<file path="src/rtl/diff_pkg.sv">
// Shared encodings and arithmetic for the multi-channel differentiator.
// Holds one-hot FSM states, order codes, channel-index width and the difference function.
// Pure declarations; no timing or handshake behaviour of its own.
package diff_pkg;

  // One-hot controller states
  localparam logic [2:0] IDLE = 3'b001;
  localparam logic [2:0] CALC = 3'b010;
  localparam logic [2:0] HOLD = 3'b100;

  // Difference order selected per sample
  localparam logic ORD1 = 1'b0;
  localparam logic ORD2 = 1'b1;

  // Channel index width: at least one bit even for a single channel
  function automatic int chan_w(input int n);
    return (n > 1) ? $clog2(n) : 1;
  endfunction

  // Difference on zero-extended operands; the low DW+2 bits are exact for DW-bit inputs
  function automatic logic signed [31:0] diff_calc(input logic signed [31:0] x,
                                                   input logic signed [31:0] h1,
                                                   input logic signed [31:0] h2,
                                                   input logic               ord);
    if (ord == ORD2) return x - (h1 <<< 1) + h2;
    else             return x - h1;
  endfunction

endpackage

</file>
<file path="src/rtl/diff_mc_filter_if.sv">
// Sample-in / result-out bundle of the differentiator, plus the history clear strobe.
// No latency; carries valid/ready on both sides.
// slave = filter view, master = producer/consumer view. out_sat exists only with DIFF_SAT_EN.
interface diff_mc_filter_if
  import diff_pkg::*;
#(
  parameter int DW  = 12,
  parameter int NCH = 4,
  parameter int OW  = DW + 2
);
  localparam int CW = chan_w(NCH);

  logic                 in_valid;
  logic                 in_ready;
  logic [DW-1:0]        in_data;
  logic [CW-1:0]        in_chan;
  logic                 in_order;
  logic                 clr_hist;
  logic                 out_valid;
  logic                 out_ready;
  logic signed [OW-1:0] out_data;
  logic [CW-1:0]        out_chan;
  logic                 out_primed;
`ifdef DIFF_SAT_EN
  logic                 out_sat;
`endif

  modport slave (
    input  in_valid, in_data, in_chan, in_order, clr_hist, out_ready,
    output in_ready, out_valid, out_data, out_chan, out_primed
`ifdef DIFF_SAT_EN
    , output out_sat
`endif
  );

  modport master (
    output in_valid, in_data, in_chan, in_order, clr_hist, out_ready,
    input  in_ready, out_valid, out_data, out_chan, out_primed
`ifdef DIFF_SAT_EN
    , input out_sat
`endif
  );

endinterface

</file>
<file path="src/rtl/diff_hist_bank.sv">
// Per-channel history store {h1, h2, cnt}: combinational read by channel, shift-in update.
// Read is zero-latency; update and clear take effect on the next edge.
// No backpressure; clear beats an update in the same cycle, out-of-range channels read as 0.
module diff_hist_bank #(
  parameter int DW  = 12,
  parameter int NCH = 4,
  parameter int CW  = 2
) (
  input  logic          clk,
  input  logic          rst,
  input  logic          clr_i,
  input  logic [CW-1:0] rd_chan_i,
  output logic [DW-1:0] rd_h1_o,
  output logic [DW-1:0] rd_h2_o,
  output logic [1:0]    rd_cnt_o,
  input  logic          wr_en_i,
  input  logic [CW-1:0] wr_chan_i,
  input  logic [DW-1:0] wr_x_i
);

  logic [DW-1:0] h1_q  [NCH];
  logic [DW-1:0] h2_q  [NCH];
  logic [1:0]    cnt_q [NCH];

  // History shift and saturating prime count for the addressed channel; global clear wins
  always_ff @(posedge clk or posedge rst) begin
    if (rst) begin
      for (int i = 0; i < NCH; i++) begin
        h1_q[i]  <= '0;
        h2_q[i]  <= '0;
        cnt_q[i] <= '0;
      end
    end else if (clr_i) begin
      for (int i = 0; i < NCH; i++) begin
        h1_q[i]  <= '0;
        h2_q[i]  <= '0;
        cnt_q[i] <= '0;
      end
    end else begin
      for (int i = 0; i < NCH; i++) begin
        if (wr_en_i && (wr_chan_i == CW'(i))) begin
          h2_q[i] <= h1_q[i];
          h1_q[i] <= wr_x_i;
          if (cnt_q[i] != 2'd2) cnt_q[i] <= cnt_q[i] + 2'd1;
        end
      end
    end
  end

  // Read mux; a channel index with no entry yields an empty history
  always_comb begin
    rd_h1_o  = '0;
    rd_h2_o  = '0;
    rd_cnt_o = '0;
    for (int i = 0; i < NCH; i++) begin
      if (rd_chan_i == CW'(i)) begin
        rd_h1_o  = h1_q[i];
        rd_h2_o  = h2_q[i];
        rd_cnt_o = cnt_q[i];
      end
    end
  end

endmodule

</file>
<file path="src/rtl/diff_mc_filter.sv">
// Time-multiplexed per-channel 1st/2nd-order differentiator (optional saturation: DIFF_SAT_EN).
// Latency: sample accepted at T -> out_valid at T+2; one sample per 3 cycles at best.
// Backpressure: result held in HOLD until out_ready; in_ready only in IDLE.
module diff_mc_filter
  import diff_pkg::*;
#(
  parameter int DW  = 12,
  parameter int NCH = 4,
  parameter int OW  = DW + 2
) (
  input  logic             clk,
  input  logic             rst,
  diff_mc_filter_if.slave  bus
);

  localparam int CW = chan_w(NCH);

`ifndef DIFF_SAT_EN
  // Without saturation the output must carry the full difference range
  if (OW != DW + 2) begin : g_ow_chk
    $error("diff_mc_filter: OW must equal DW+2 when DIFF_SAT_EN is not defined");
  end
`endif

  logic [2:0]           state_q, state_d;
  logic [DW-1:0]        x_q;
  logic [CW-1:0]        chan_q;
  logic                 ord_q;
  logic                 out_valid_q;
  logic signed [OW-1:0] out_data_q;
  logic [CW-1:0]        out_chan_q;
  logic                 out_primed_q;
  logic                 sat_q;

  logic [DW-1:0]        rd_h1, rd_h2;
  logic [1:0]           rd_cnt;
  logic                 chan_ok;
  logic                 accept;
  logic                 calc;
  logic signed [31:0]   diff32;
  logic signed [OW-1:0] res;
  logic                 res_sat;
  logic                 primed;
  logic                 unused_hi;

  assign accept = (state_q == IDLE) && bus.in_valid;
  assign calc   = (state_q == CALC);

  // Channels beyond NCH are echoed but never touch history
  if ((1 << CW) <= NCH) begin : g_chan_full
    assign chan_ok = 1'b1;
  end else begin : g_chan_part
    assign chan_ok = (32'(chan_q) < NCH);
  end

  diff_hist_bank #(.DW(DW), .NCH(NCH), .CW(CW)) u_hist (
    .clk       (clk),
    .rst       (rst),
    .clr_i     (bus.clr_hist),
    .rd_chan_i (chan_q),
    .rd_h1_o   (rd_h1),
    .rd_h2_o   (rd_h2),
    .rd_cnt_o  (rd_cnt),
    .wr_en_i   (calc && chan_ok),
    .wr_chan_i (chan_q),
    .wr_x_i    (x_q)
  );

  assign diff32 = diff_calc(32'(x_q), 32'(rd_h1), 32'(rd_h2), ord_q);

`ifdef DIFF_SAT_EN
  localparam logic signed [31:0] OMAX = (32'sd1 <<< (OW - 1)) - 32'sd1;
  localparam logic signed [31:0] OMIN = -(32'sd1 <<< (OW - 1));
  logic signed [31:0] clamped;

  // Clamp the full-precision difference into the signed OW range
  always_comb begin
    clamped = diff32;
    res_sat = 1'b0;
    if (diff32 > OMAX) begin
      clamped = OMAX;
      res_sat = 1'b1;
    end else if (diff32 < OMIN) begin
      clamped = OMIN;
      res_sat = 1'b1;
    end
  end
  assign res       = clamped[OW-1:0];
  assign unused_hi = ^clamped[31:OW];
`else
  assign res       = diff32[OW-1:0];
  assign res_sat   = 1'b0;
  assign unused_hi = ^diff32[31:OW];
`endif

  // Primed means the history already held enough samples for the selected order
  assign primed = (ord_q == ORD2) ? (rd_cnt >= 2'd2) : (rd_cnt >= 2'd1);

  // Next-state logic of the IDLE -> CALC -> HOLD loop
  always_comb begin
    state_d = state_q;
    case (state_q)
      IDLE:    if (bus.in_valid)  state_d = CALC;
      CALC:                       state_d = HOLD;
      HOLD:    if (bus.out_ready) state_d = IDLE;
      default:                    state_d = IDLE;
    endcase
  end

  // State register
  always_ff @(posedge clk or posedge rst) begin
    if (rst) state_q <= IDLE;
    else     state_q <= state_d;
  end

  // Capture the accepted sample for the CALC cycle
  always_ff @(posedge clk or posedge rst) begin
    if (rst) begin
      x_q    <= '0;
      chan_q <= '0;
      ord_q  <= ORD1;
    end else if (accept) begin
      x_q    <= bus.in_data;
      chan_q <= bus.in_chan;
      ord_q  <= bus.in_order;
    end
  end

  // Result register: loaded in CALC, held through HOLD until consumed
  always_ff @(posedge clk or posedge rst) begin
    if (rst) begin
      out_valid_q  <= 1'b0;
      out_data_q   <= '0;
      out_chan_q   <= '0;
      out_primed_q <= 1'b0;
      sat_q        <= 1'b0;
    end else if (calc) begin
      out_valid_q  <= 1'b1;
      out_data_q   <= chan_ok ? res : '0;
      out_chan_q   <= chan_q;
      out_primed_q <= chan_ok && primed;
      sat_q        <= chan_ok && res_sat;
    end else if ((state_q == HOLD) && bus.out_ready) begin
      out_valid_q  <= 1'b0;
    end
  end

  assign bus.in_ready   = (state_q == IDLE);
  assign bus.out_valid  = out_valid_q;
  assign bus.out_data   = out_data_q;
  assign bus.out_chan   = out_chan_q;
  assign bus.out_primed = out_primed_q;
`ifdef DIFF_SAT_EN
  assign bus.out_sat    = sat_q;
`endif

endmodule

</file>
<file path="src/flat_wrapper.sv">
// flat-port wrapper written by rule: the top's interface ports become plain ports
module diff_mc_filter_flat import diff_pkg::*;
#(
  parameter int DW  = 12,
  parameter int NCH = 4,
  parameter int OW  = DW + 2
)
  (clk, rst, bus_in_valid, bus_in_data, bus_in_chan, bus_in_order, bus_clr_hist, bus_out_ready, bus_in_ready, bus_out_valid, bus_out_data, bus_out_chan, bus_out_primed);
  diff_mc_filter_if #(.DW(DW), .NCH(NCH), .OW(OW)) bus_i ();
  input  logic clk;
  input  logic rst;
  input wire logic [$bits(bus_i.in_valid)-1:0] bus_in_valid;
  input wire logic [$bits(bus_i.in_data)-1:0] bus_in_data;
  input wire logic [$bits(bus_i.in_chan)-1:0] bus_in_chan;
  input wire logic [$bits(bus_i.in_order)-1:0] bus_in_order;
  input wire logic [$bits(bus_i.clr_hist)-1:0] bus_clr_hist;
  input wire logic [$bits(bus_i.out_ready)-1:0] bus_out_ready;
  output wire logic [$bits(bus_i.in_ready)-1:0] bus_in_ready;
  output wire logic [$bits(bus_i.out_valid)-1:0] bus_out_valid;
  output wire logic [$bits(bus_i.out_data)-1:0] bus_out_data;
  output wire logic [$bits(bus_i.out_chan)-1:0] bus_out_chan;
  output wire logic [$bits(bus_i.out_primed)-1:0] bus_out_primed;
  assign bus_i.in_valid = bus_in_valid;
  assign bus_i.in_data = bus_in_data;
  assign bus_i.in_chan = bus_in_chan;
  assign bus_i.in_order = bus_in_order;
  assign bus_i.clr_hist = bus_clr_hist;
  assign bus_i.out_ready = bus_out_ready;
  assign bus_in_ready = bus_i.in_ready;
  assign bus_out_valid = bus_i.out_valid;
  assign bus_out_data = bus_i.out_data;
  assign bus_out_chan = bus_i.out_chan;
  assign bus_out_primed = bus_i.out_primed;
  diff_mc_filter #(.DW(DW), .NCH(NCH), .OW(OW)) u_core (.clk(clk), .rst(rst), .bus(bus_i));
endmodule
</file>
<file path="config.mk">
export PLATFORM = asap7
export DESIGN_NAME = diff_mc_filter_flat
export DESIGN_NICKNAME = d
export VERILOG_FILES = /design/src/rtl/diff_pkg.sv /design/src/rtl/diff_mc_filter_if.sv /design/src/rtl/diff_hist_bank.sv /design/src/rtl/diff_mc_filter.sv /design/src/flat_wrapper.sv
export SDC_FILE = /design/constraint.sdc
export NUM_CORES = 1
export LEC_CHECK = 0
export BUFFER_PORTS_ARGS = -buffer_cell BUFx2_ASAP7_75t_R
export CORE_MARGIN = 2.5
export CORE_UTILIZATION = 63
export CORNER = BC
export DETAILED_ROUTE_END_ITERATION = 12
export PLACE_DENSITY = 0.83
export SLEW_MARGIN = 10
export SYNTH_ARGS = -nofsm -noshare
export SYNTH_HDL_FRONTEND = slang
export SYNTH_HIERARCHICAL = 1
export SYNTH_MINIMUM_KEEP_SIZE = 0
export SYNTH_SLANG_ARGS = --single-unit
</file>
<file path="constraint.sdc">
# times in ps, capacitances in fF
create_clock -name clk -period 490 [get_ports clk]
set_input_delay 0 -clock clk [delete_from_list [all_inputs] [get_ports clk]]
set_output_delay 0 -clock clk [all_outputs]
set_load 2 [all_outputs]
</file>
==> summary.md, run 1 <==
| Metric | Value |
|---|---|
| Outcome | `finished with violations` |
| Failing checks | `negative hold slack` |
| Final Util | `74.2%` |
| MaxCap Viol Count | `0` |
| Area contributors post-synth | `DFFASRHQNx1 (40%), OA211x2 (7.9%), NAND2x1 (6.8%)` |
| Reg power frac | `around a fifth` |
| Share of cells above drive strength 1 | `30.6%` |
| Final worst path period share | `97.7%` |
| Synth Area per Inst | `0.136 um2` |
| Final setup violating endpoints | `0` |
| Post-synth top cells | `INVx1 (142), DFFASRHQNx1 (140), NAND2x1 (102)` |
| Die Width | `19.5 um` |
| CORE AREA | `approximately 200 um2` |
| Seq. cell area | `around 53 um2` |
| Fmax | `2090 MHz` |
| Post-synth ARST share | `100%` |
| Via count | `9,840` |
| Sequential area share after synthesis | `about two fifths` |
| CTS root buf | `BUFx4` |
| Hold_ws | `-1.63 ps` |
| Worst Path Arrival | `527 ps` |
| Cts bufs inserted | `17` |
| DR WL M4 | `395 um` |
| First-pass GRT wire length | `4.36 mm` |
| Htree depth | `4` |
| Fin cells | `1,313` |
| Gate Count Post-Synth | `973` |
| Synth top area share | `40.2%` |
| Top_reg_cell synth | `DFFASRHQNx1` |
| PD cells | `18,200 mW/mm2` |
| Total clock sinks | `140` |
| R2R Setup Slk | `11 ps` |
| Netlist cell types | `42` |
| Final WL | `approximately 2.8 mm` |
| M3 usage | `17.9%` |
| Flops & latches, synth | `140` |
| Port-buffer cells | `38` |
| Final Hold Fails | `3` |
| Routed wire per std cell | `2.13 um` |
| YS warnings | `34` |
| Clock transition at the registers of the reported paths | `12 ps` |
| Count leader, synth | `INVx1` |
| Final HPWL DP | `1.80 mm` |
| Max-slew violations | `0` |
| Layout area overhead | `13.8%` |
| Clock insertion delay at the later pin of the skew report | `63 ps` |
| Cell taking the most area after synthesis | `DFFASRHQNx1` |
| TritonCTS clock tree | `built` |
| HP Class | `input port to asynchronous set/reset pin` |
| Clk buf depth | `2` |
| Comb power frac | `65.1%` |
| Crit path max fanout | `23` |
| Antenna cells | `0` |
| Clock skew | `4.19 ps` |
| Final #Nets | `1,229` |
| Pre-Repair DR Iteration Count | `4` |
| Total GRT Usage | `8.65%` |
| Area of the multi-input gates | `between 60 and 70 um2` |
| Vias in the first global route | `approximately 8,400` |
| Largest net degree at the start of global routing | `69` |
| Clk pwr share | `16.2%` |
| Overflow left after global routing | `0` |
| GRT busiest layer | `M2` |
| M4 usage in global routing | `~2.2%` |
| Actual slew at the worst max-slew pin | `186 ps` |
| Resized Gates After CTS | `0` |
| CP Class | `flop to flop` |
| Wire length on M2 | `933 um` |
| Worst VDD drop | `7.11 mV` |
| Setup TNS | `0 ps` |
| LEAKAGE | `between 0.07 and 0.08 uW` |
| Pint | `about 1600 uW` |
| CP endpoint kind | `flop` |
| Initial core utilization | `65.2%` |
| Routed length on M3 | `1.41 mm` |
| Post-layout min period | `479 ps` |
| CP startpoint kind | `flop` |
| Critical Path RT | `538 ps` |
| Max-slew headroom | `41.7%` |
| RSZ-0062 raised after global routing | `no` |
| Placer Congestion | `0.563` |
| Starting DRT DRC Count | `313` |
| Io pins | `39` |
| Via density | `7.49` |
| DIE HEIGHT | `between 15 and 20 um` |
| M2 global-route usage | `about a fifth` |
| Switching share of power | `42.6%` |
| Die Area | `379 um2` |
| # fillers | `about 920` |
| Cell area after synthesis | `132 um2` |
| Rows | `52` |
| Post-DRT Antenna Nets | `0` |
| Net Sw Power | `1160 uW` |
| DP Cell Count | `between 1,000 and 1,500` |
| DRC | `0` |
-- cell families after synthesis --
logic type	Yosys count	share of synthesized area, %
AO/OA/AOI/OAI	302	25.2
XOR/XNOR	37	4.51
adder cells (fa/ha/maj)	26	3.30
buffers and inverters	210	9.48
flip-flops	140	40.2
other	2	0.0663
AND/OR/NAND/NOR	256	17.2
-- state kept, by name (all words and copies together) (netlist names) --
name                   count
u_core/bus.out_chan        2
u_core/bus.out_data       14
u_core/bus.out_primed      1
u_core/bus.out_valid       1
u_core/chan_q              2
u_core/ord_q               1
u_core/state_q             3
u_core/u_hist/cnt_q        8
u_core/u_hist/h1_q        48
u_core/u_hist/h2_q        48
u_core/x_q                12
-- power by group through the flow --
| stage | clock network (uW) | logic (uW) | registers [uW] |
|---|---|---|---|
| after floorplan | 0 | 1590 | 493 |
| after global placement | 0 | 1700 | 514 |
| after detailed placement | 0 | 1710 | 515 |
| after CTS | 442 | 1760 | 509 |
| after global routing | 458 | 1840 | 515 |
| final | 442 | 1780 | 511 |
-- routing by layer --
metal  share of wire [%]  vias up
M1                     -     3539
M5                   1.8        0
M2                    33     5400
M4                    14       55
M6                     0        0
M3                    51      846
M7                     0        -
-- final timing paths --
kind,startpoint,end,depth (start not counted)
worst min register to register,u_core/bus.out_data[4],u_core/bus.out_data[4],1
worst min-delay path,rst,u_core/u_hist/h2_q[35],4
worst max-delay path,u_core/chan_q[1],u_core/bus.out_data[11],14
min in group clk,bus_in_chan[1],u_core/chan_q[1],6
worst max register to register,u_core/chan_q[1],u_core/bus.out_data[11],14
max in group asynchronous,rst,u_core/u_hist/h1_q[38],5
-- stage by stage --
stage	setup WS, ps	instance area [um2]	power (uW)
2_1_floorplan	36.2	138	2080
3_3_place_gp	30.7	139	2210
3_5_place_dp	24.8	139	2230
4_1_cts	19.3	150	2710
5_1_grt	0.941	150	2810
6_report	11.2	150	2730
-- placed cells by master (no fill, tap or decap), drive strengths merged, types with 33 or more instances in the layout --
cell | netlist | layout
OA211 | 89 | 89
DFFASRHQN | 140 | 140
TIEHI | 2 | 140
INV | 144 | 154
AO21 | 96 | 96
OAI21 | 53 | 53
NAND2 | 102 | 102
NOR2 | 39 | 39
OR3 | 68 | 68
BUF | 66 | 153
OA21 | 33 | 33
-- layout make-up --
class / count / share of cell area (%)
Multi-Input combinational cell: 621 / 44.2
Sequential cell: 140 / 35.3
Timing Repair Buffer: 132 / 6.61
Inverter: 144 / 4.24
Tie cell: 140 / 4.08
Clock buffer: 21 / 2.79
Tap cell: 104 / 2.02
Clock inverter: 11 / 0.796
-- timing repair --
item	CTS	global route
setup buffers	0	0
hold endpoints to repair	105	1
setup endpoints to repair	0	0
hold buffers	80	1
-- critical path: stages, from the launching register on --
cell	delay, ps
DFFASRHQNx1	43
INVx2	35
BUFx6f	30
NAND2x1	7
OA211x2	25
AO21x1	36
FAx1	93
MAJx2	40
MAJx2	22
AO21x1	20
OA21x2	20
MAJx2	21
MAJx2	24
XNOR2x1	10
OA222x2	25
Note: power is estimated with default switching activity, not from simulation.
==> inputs of run 2 (changes only) <==
Settings changed: RECOVER_POWER set to 50, SKIP_CTS_REPAIR_TIMING set to 1.
==> summary.md, run 2 (synthesis results as in run 1) <==
| Metric | Value |
|---|---|
| Outcome | `finished with violations` |
| Failing checks | `max-capacitance violations, max-slew violations` |
| Io pins | `39` |
| Final setup violating endpoints | `0` |
| Crit-path cells | `INVx2 > BUFx6f > NAND2x1 > OA211x2 > AO21x1 > FAx1 > MAJx2 > MAJx2 > AO21x1 > OA21x2 > MAJx2 > MAJx2 > XNOR2x1 > OA222x2` |
| Slowest cell on crit path | `FAx1` |
| Final HPWL DP | `1.80 mm` |
| Worst path max stage delay | `93 ps` |
| DRC | `0` |
| Pint | `1570 uW` |
| Final Hold Fails | `0` |
| Hold_ws | `5.85 ps` |
| Most frequent cells in the layout | `INVx1 (141), DFFASRHQNx1 (140), TIEHIx1 (140)` |
| Htree depth | `4` |
| Worst Path Arrival | `526 ps` |
| Vias in the first global route | `7,935` |
| Max-slew violations | `53` |
| CP startpoint | `u_core/chan_q[1]` |
| Cts bufs inserted | `17` |
| Actual slew at the worst max-slew pin | `around 330 ps` |
| Fmax | `2090 MHz` |
| Layout area overhead | `14.0%` |
| CP top delay family | `adder cells` |
| Placement Cell Area | `around 140 um2` |
| Clock transition at the registers of the reported paths | `12 ps` |
| Placer Congestion | `0.563` |
| Die Area | `around 380 um2` |
| CTS root buf | `BUFx4` |
| Final Util | `about three quarters` |
| DIE HEIGHT | `19.5 um` |
| Worst VDD drop | `7.13 mV` |
| Reg power frac | `18.7%` |
| Via density | `7.51` |
| WHS Path Cells | `6` |
| Hold Path Sink | `u_core/chan_q[1]` |
| Fin cells | `1,316` |
| Final #Nets | `1,232` |
| # fillers | `920` |
| Post-DRT Antenna Nets | `0` |
| Critical Path RT | `538 ps` |
| HP Class | `input port to flop` |
| Commonest non-fill, non-tap cell in the layout | `INVx1` |
| Final worst path period share | `97.4%` |
| Routed wire per std cell | `between 2 and 2.5 um` |
| Starting DRT DRC Count | `290` |
| LEAKAGE | `0.0794 uW` |
| Clk buf depth | `2` |
| Via count | `slightly below 10,000` |
| Comb power frac | `between 60% and 70%` |
| Clock insertion delay at the later pin of the skew report | `63 ps` |
| Port-buffer cells | `38` |
| Crit path max fanout | `23` |
| Total clock sinks | `140` |
| R2R Setup Slk | `12 ps` |
| Reg2reg start | `u_core/chan_q[1]` |
| CP endpoint kind | `flop` |
| PD cells | `18,200 mW/mm2` |
| Switching share of power | `42.6%` |
| RSZ-0062 raised after global routing | `no` |
| R2R depth | `14` |
| CP Class | `flop to flop` |
| Total GRT Usage | `approximately 8%` |
| Net Sw Power | `1170 uW` |
| First-pass GRT wire length | `4.13 mm` |
| Final WL | `2.81 mm` |
| Antenna cells | `0` |
| Most used cell, CP | `MAJx2` |
| TritonCTS clock tree | `built` |
| CP startpoint kind | `flop` |
| Setup TNS | `0 ps` |
| DP Cell Count | `1,200` |
| Final non-filler cell area | `150 um2` |
| Pre-Repair DR Iteration Count | `4` |
| Rows | `52` |
| Max-slew headroom | `-2.43%` |
| Initial core utilization | `65.2%` |
| WP buf/inv | `2` |
| RR Endpoint | `u_core/bus.out_data[11]` |
| Overflow left after global routing | `0` |
| Clk pwr share | `between 10% and 20%` |
| Post-layout min period | `about 480 ps` |
| Hold_sp | `bus_in_chan[1]` |
| Die Width | `19.5 um` |
| MaxCap Viol Count | `1` |
| CORE AREA | `202 um2` |
| Largest net degree at the start of global routing | `69` |
| Clock skew | `3.95 ps` |
| Share of cells above drive strength 1 | `30.7%` |
run 2: metal layers:
metal,routed length (um),vias up,GRT usage [%]
M1,-,3546,-
M2,918,5410,19.8
M3,1430,876,16.6
M4,400,51,1.90
M5,66,0,1.49
M6,0,0,0
M7,0,-,0
run 2: area by class of cell:
type | count | area [um2] | area share [%]
Multi-Input combinational cell | 621 | 66.3 | 44.1
Sequential cell | 140 | 53.1 | 35.3
Timing Repair Buffer | 135 | 10.1 | 6.73
Inverter | 144 | 6.36 | 4.23
Tie cell | 140 | 6.12 | 4.07
Clock buffer | 21 | 4.18 | 2.78
Tap cell | 104 | 3.03 | 2.02
Clock inverter | 11 | 1.20 | 0.795
run 2: worst max path at each step:
| stage | cells after the start | slack [ps] | endpoint |
|---|---|---|---|
| detailed placement | 14 | 25 | u_core/bus.out_data[11] |
| floorplan | 19 | 36 | u_core/bus.out_data[11] |
| CTS | 14 | 19 | u_core/bus.out_data[11] |
| finish | 14 | 12 | u_core/bus.out_data[11] |
| global placement | 14 | 31 | u_core/bus.out_data[11] |
| global route | 14 | 3 | u_core/bus.out_data[11] |
run 2: through the flow:
stage	worst slack [ps]	power [uW]
2_1_floorplan	36.2	2080
3_3_place_gp	30.7	2210
3_5_place_dp	24.8	2230
4_1_cts	19.3	2670
5_1_grt	2.52	2810
6_report	12.5	2730
run 2: tightest hold or removal path: stages:
cell and delay [ps]:
BUFx2 11, BUFx2 13, BUFx2 12, BUFx2 12, OA21x2 17, BUFx2 13
run 2: power by group through the flow:
| stage | clock, uW | sequential (uW) | combinational (uW) |
|---|---|---|---|
| finish | 443 | 511 | 1780 |
| CTS | 442 | 509 | 1720 |
| global placement | 0 | 514 | 1700 |
| floorplan | 0 | 493 | 1590 |
| global route | 456 | 515 | 1840 |
| detailed placement | 0 | 515 | 1710 |
==> inputs of run 3 (changes only) <==
Settings changed: CORE_UTILIZATION 63 to 50, CTS_CLUSTER_SIZE set to 20, PLACE_DENSITY 0.83 to 0.69.
==> summary.md, run 3 (synthesis results as in run 1) <==
| Metric | Value |
|---|---|
| Cts bufs inserted | `17` |
| CP startpoint kind | `flop` |
| M4 usage in global routing | `1.66%` |
| Total GRT Usage | `7.10%` |
| Total clock sinks | `140` |
| Layout area overhead | `14.2%` |
| Rows | `59` |
| Post-DRT Antenna Nets | `0` |
| Via count | `9,519` |
| Final #Nets | `1,227` |
| Clock insertion delay at the later pin of the skew report | `64 ps` |
| R2R Setup Slk | `25 ps` |
| DP Cell Count | `between 1,000 and 1,500` |
| Vias in the first global route | `7,998` |
| CTS root buf | `BUFx4` |
| Worst Path Arrival | `roughly 510 ps` |
| HP Class | `input port to flop` |
| DRC | `0` |
| GRT busiest layer | `M2` |
| CP startpoint | `u_core/chan_q[1]` |
| # fillers | `1,319` |
| Commonest non-fill, non-tap cell in the layout | `INVx1` |
| DIE HEIGHT | `21.2 um` |
| RR Endpoint | `u_core/bus.out_data[11]` |
| Fmax | `2150 MHz` |
| Placer Congestion | `about 0.53` |
| CP endpoint | `u_core/bus.out_data[11]` |
| PD cells | `18,000 mW/mm2` |
| Htree depth | `4` |
| MaxCap Viol Count | `1` |
| CP endpoint kind | `flop` |
| Max-slew violations | `62` |
| Crit path max fanout | `36` |
| M3 usage | `14.4%` |
| Starting DRT DRC Count | `about 290` |
| Post-layout min period | `465 ps` |
| Routed wire per std cell | `approximately 2.1 um` |
| First-pass GRT wire length | `4.23 mm` |
| Die Area | `451 um2` |
| RSZ-0062 raised after global routing | `no` |
| Clock transition at the registers of the reported paths | `12 ps` |
| M2 global-route usage | `17.0%` |
| R2R depth | `14` |
| Port-buffer cells | `38` |
| Initial core utilization | `51.2%` |
| CORE AREA | `258 um2` |
| Via density | `~7.2` |
| Io pins | `39` |
| TritonCTS clock tree | `built` |
| Final Hold Fails | `0` |
| Final worst path period share | `between 90% and 100%` |
| Outcome | `finished with violations` |
| Final HPWL DP | `1.84 mm` |
| Max-slew headroom | `-27.6%` |
| Clk buf depth | `2` |
| Worst VDD drop | `about 9.5 mV` |
| Final Util | `between 50% and 60%` |
| Largest net degree at the start of global routing | `62` |
| Share of cells above drive strength 1 | `30.4%` |
| Die Width | `21.2 um` |
| Overflow left after global routing | `0` |
| Hold_ws | `2.03 ps` |
| Final WL | `2.77 mm` |
| Antenna cells | `0` |
| Most frequent cells in the layout | `INVx1 (141), DFFASRHQNx1 (140), TIEHIx1 (140)` |
| Pre-Repair DR Iteration Count | `4` |
| Failing checks | `max-capacitance violations, max-slew violations` |
| Final setup violating endpoints | `0` |
| Setup TNS | `0 ps` |
| Actual slew at the worst max-slew pin | `roughly 400 ps` |
| Clock skew | `between 4 and 5 ps` |
| Fin cells | `roughly 1,300` |
| Critical Path RT | `538 ps` |
| Reg2reg start | `u_core/chan_q[1]` |
| LEAKAGE | `0.0792 uW` |
| CP Class | `flop to flop` |
==> run 3: cell count changes in the layout (fill, tap and decap cells not counted) <==
| cell | delta |
|---|---|
| BUFx6f | +1 |
| INVx3 | -3 |
| CKINVDCx5p33 | +2 |
| BUFx8 | +2 |
| INVx5 | +3 |
| CKINVDCx6p67 | -1 |
| BUFx12 | -1 |
| BUFx3 | -4 |
| INVx4 | -3 |
| BUFx2 | -1 |
==> run 3: worst max-delay path, cell delays in order, from the launching register on <==
cell,delay [ps]
DFFASRHQNx1,42
INVx2,27
BUFx6f,30
NAND2x1,8
OA211x2,26
AO21x1,36
FAx1,89
MAJx2,40
MAJx2,22
AO21x1,20
OA21x2,21
MAJx2,21
MAJx2,24
XNOR2x1,10
OA222x2,25
==> run 3: how the worst min path moves through the flow <==
stage	start	slack [ps]	endpoint	depth (start not counted)
2_1_floorplan	bus_in_data[0]	5	u_core/x_q[0]	1
3_3_place_gp	bus_in_data[2]	16	u_core/x_q[2]	2
3_5_place_dp	bus_in_data[2]	17	u_core/x_q[2]	2
4_1_cts	bus_in_data[2]	-51	u_core/x_q[2]	2
5_1_grt	bus_in_data[5]	0.3	u_core/x_q[5]	6
6_report	bus_in_data[5]	2	u_core/x_q[5]	6
==> run 3: metal layers <==
metal  vias to the layer above  part of all wire [%]  wire, um
M1                        3535                     -         -
M2                        5369                    37      1020
M3                         565                    51      1400
M4                          48                    11       294
M5                           2                   1.7        47
M6                           0                     0         0
M7                           -                     0         0
==> run 3: stage by stage <==
step | instance area, um2 | total power [uW] | setup slack [ps]
2_1_floorplan | 138 | 2080 | 36.2
3_3_place_gp | 139 | 2220 | 30.6
3_5_place_dp | 139 | 2230 | 27.5
4_1_cts | 145 | 2680 | 23.0
5_1_grt | 151 | 2820 | 7.40
6_report | 151 | 2710 | 24.7
==> run 3: area by class of cell <==
class	count	area (um2)	share of cell area, %
timing repair buffer	130	9.77	6.48
tie	140	6.12	4.06
clock inverter	9	1.31	0.870
inverter	144	6.36	4.22
tap	118	3.44	2.28
sequential	140	53.1	35.2
multi-input combinational	621	66.3	44.0
clock buffer	23	4.37	2.90
==> run 3: power breakdown <==
part | total [uW] | leakage, uW | switching [uW] | internal [uW]
clock network | 450 | 0.00480 | 191 | 259
registers | 508 | 0.0147 | 92.0 | 416
logic | 1760 | 0.0597 | 862 | 894
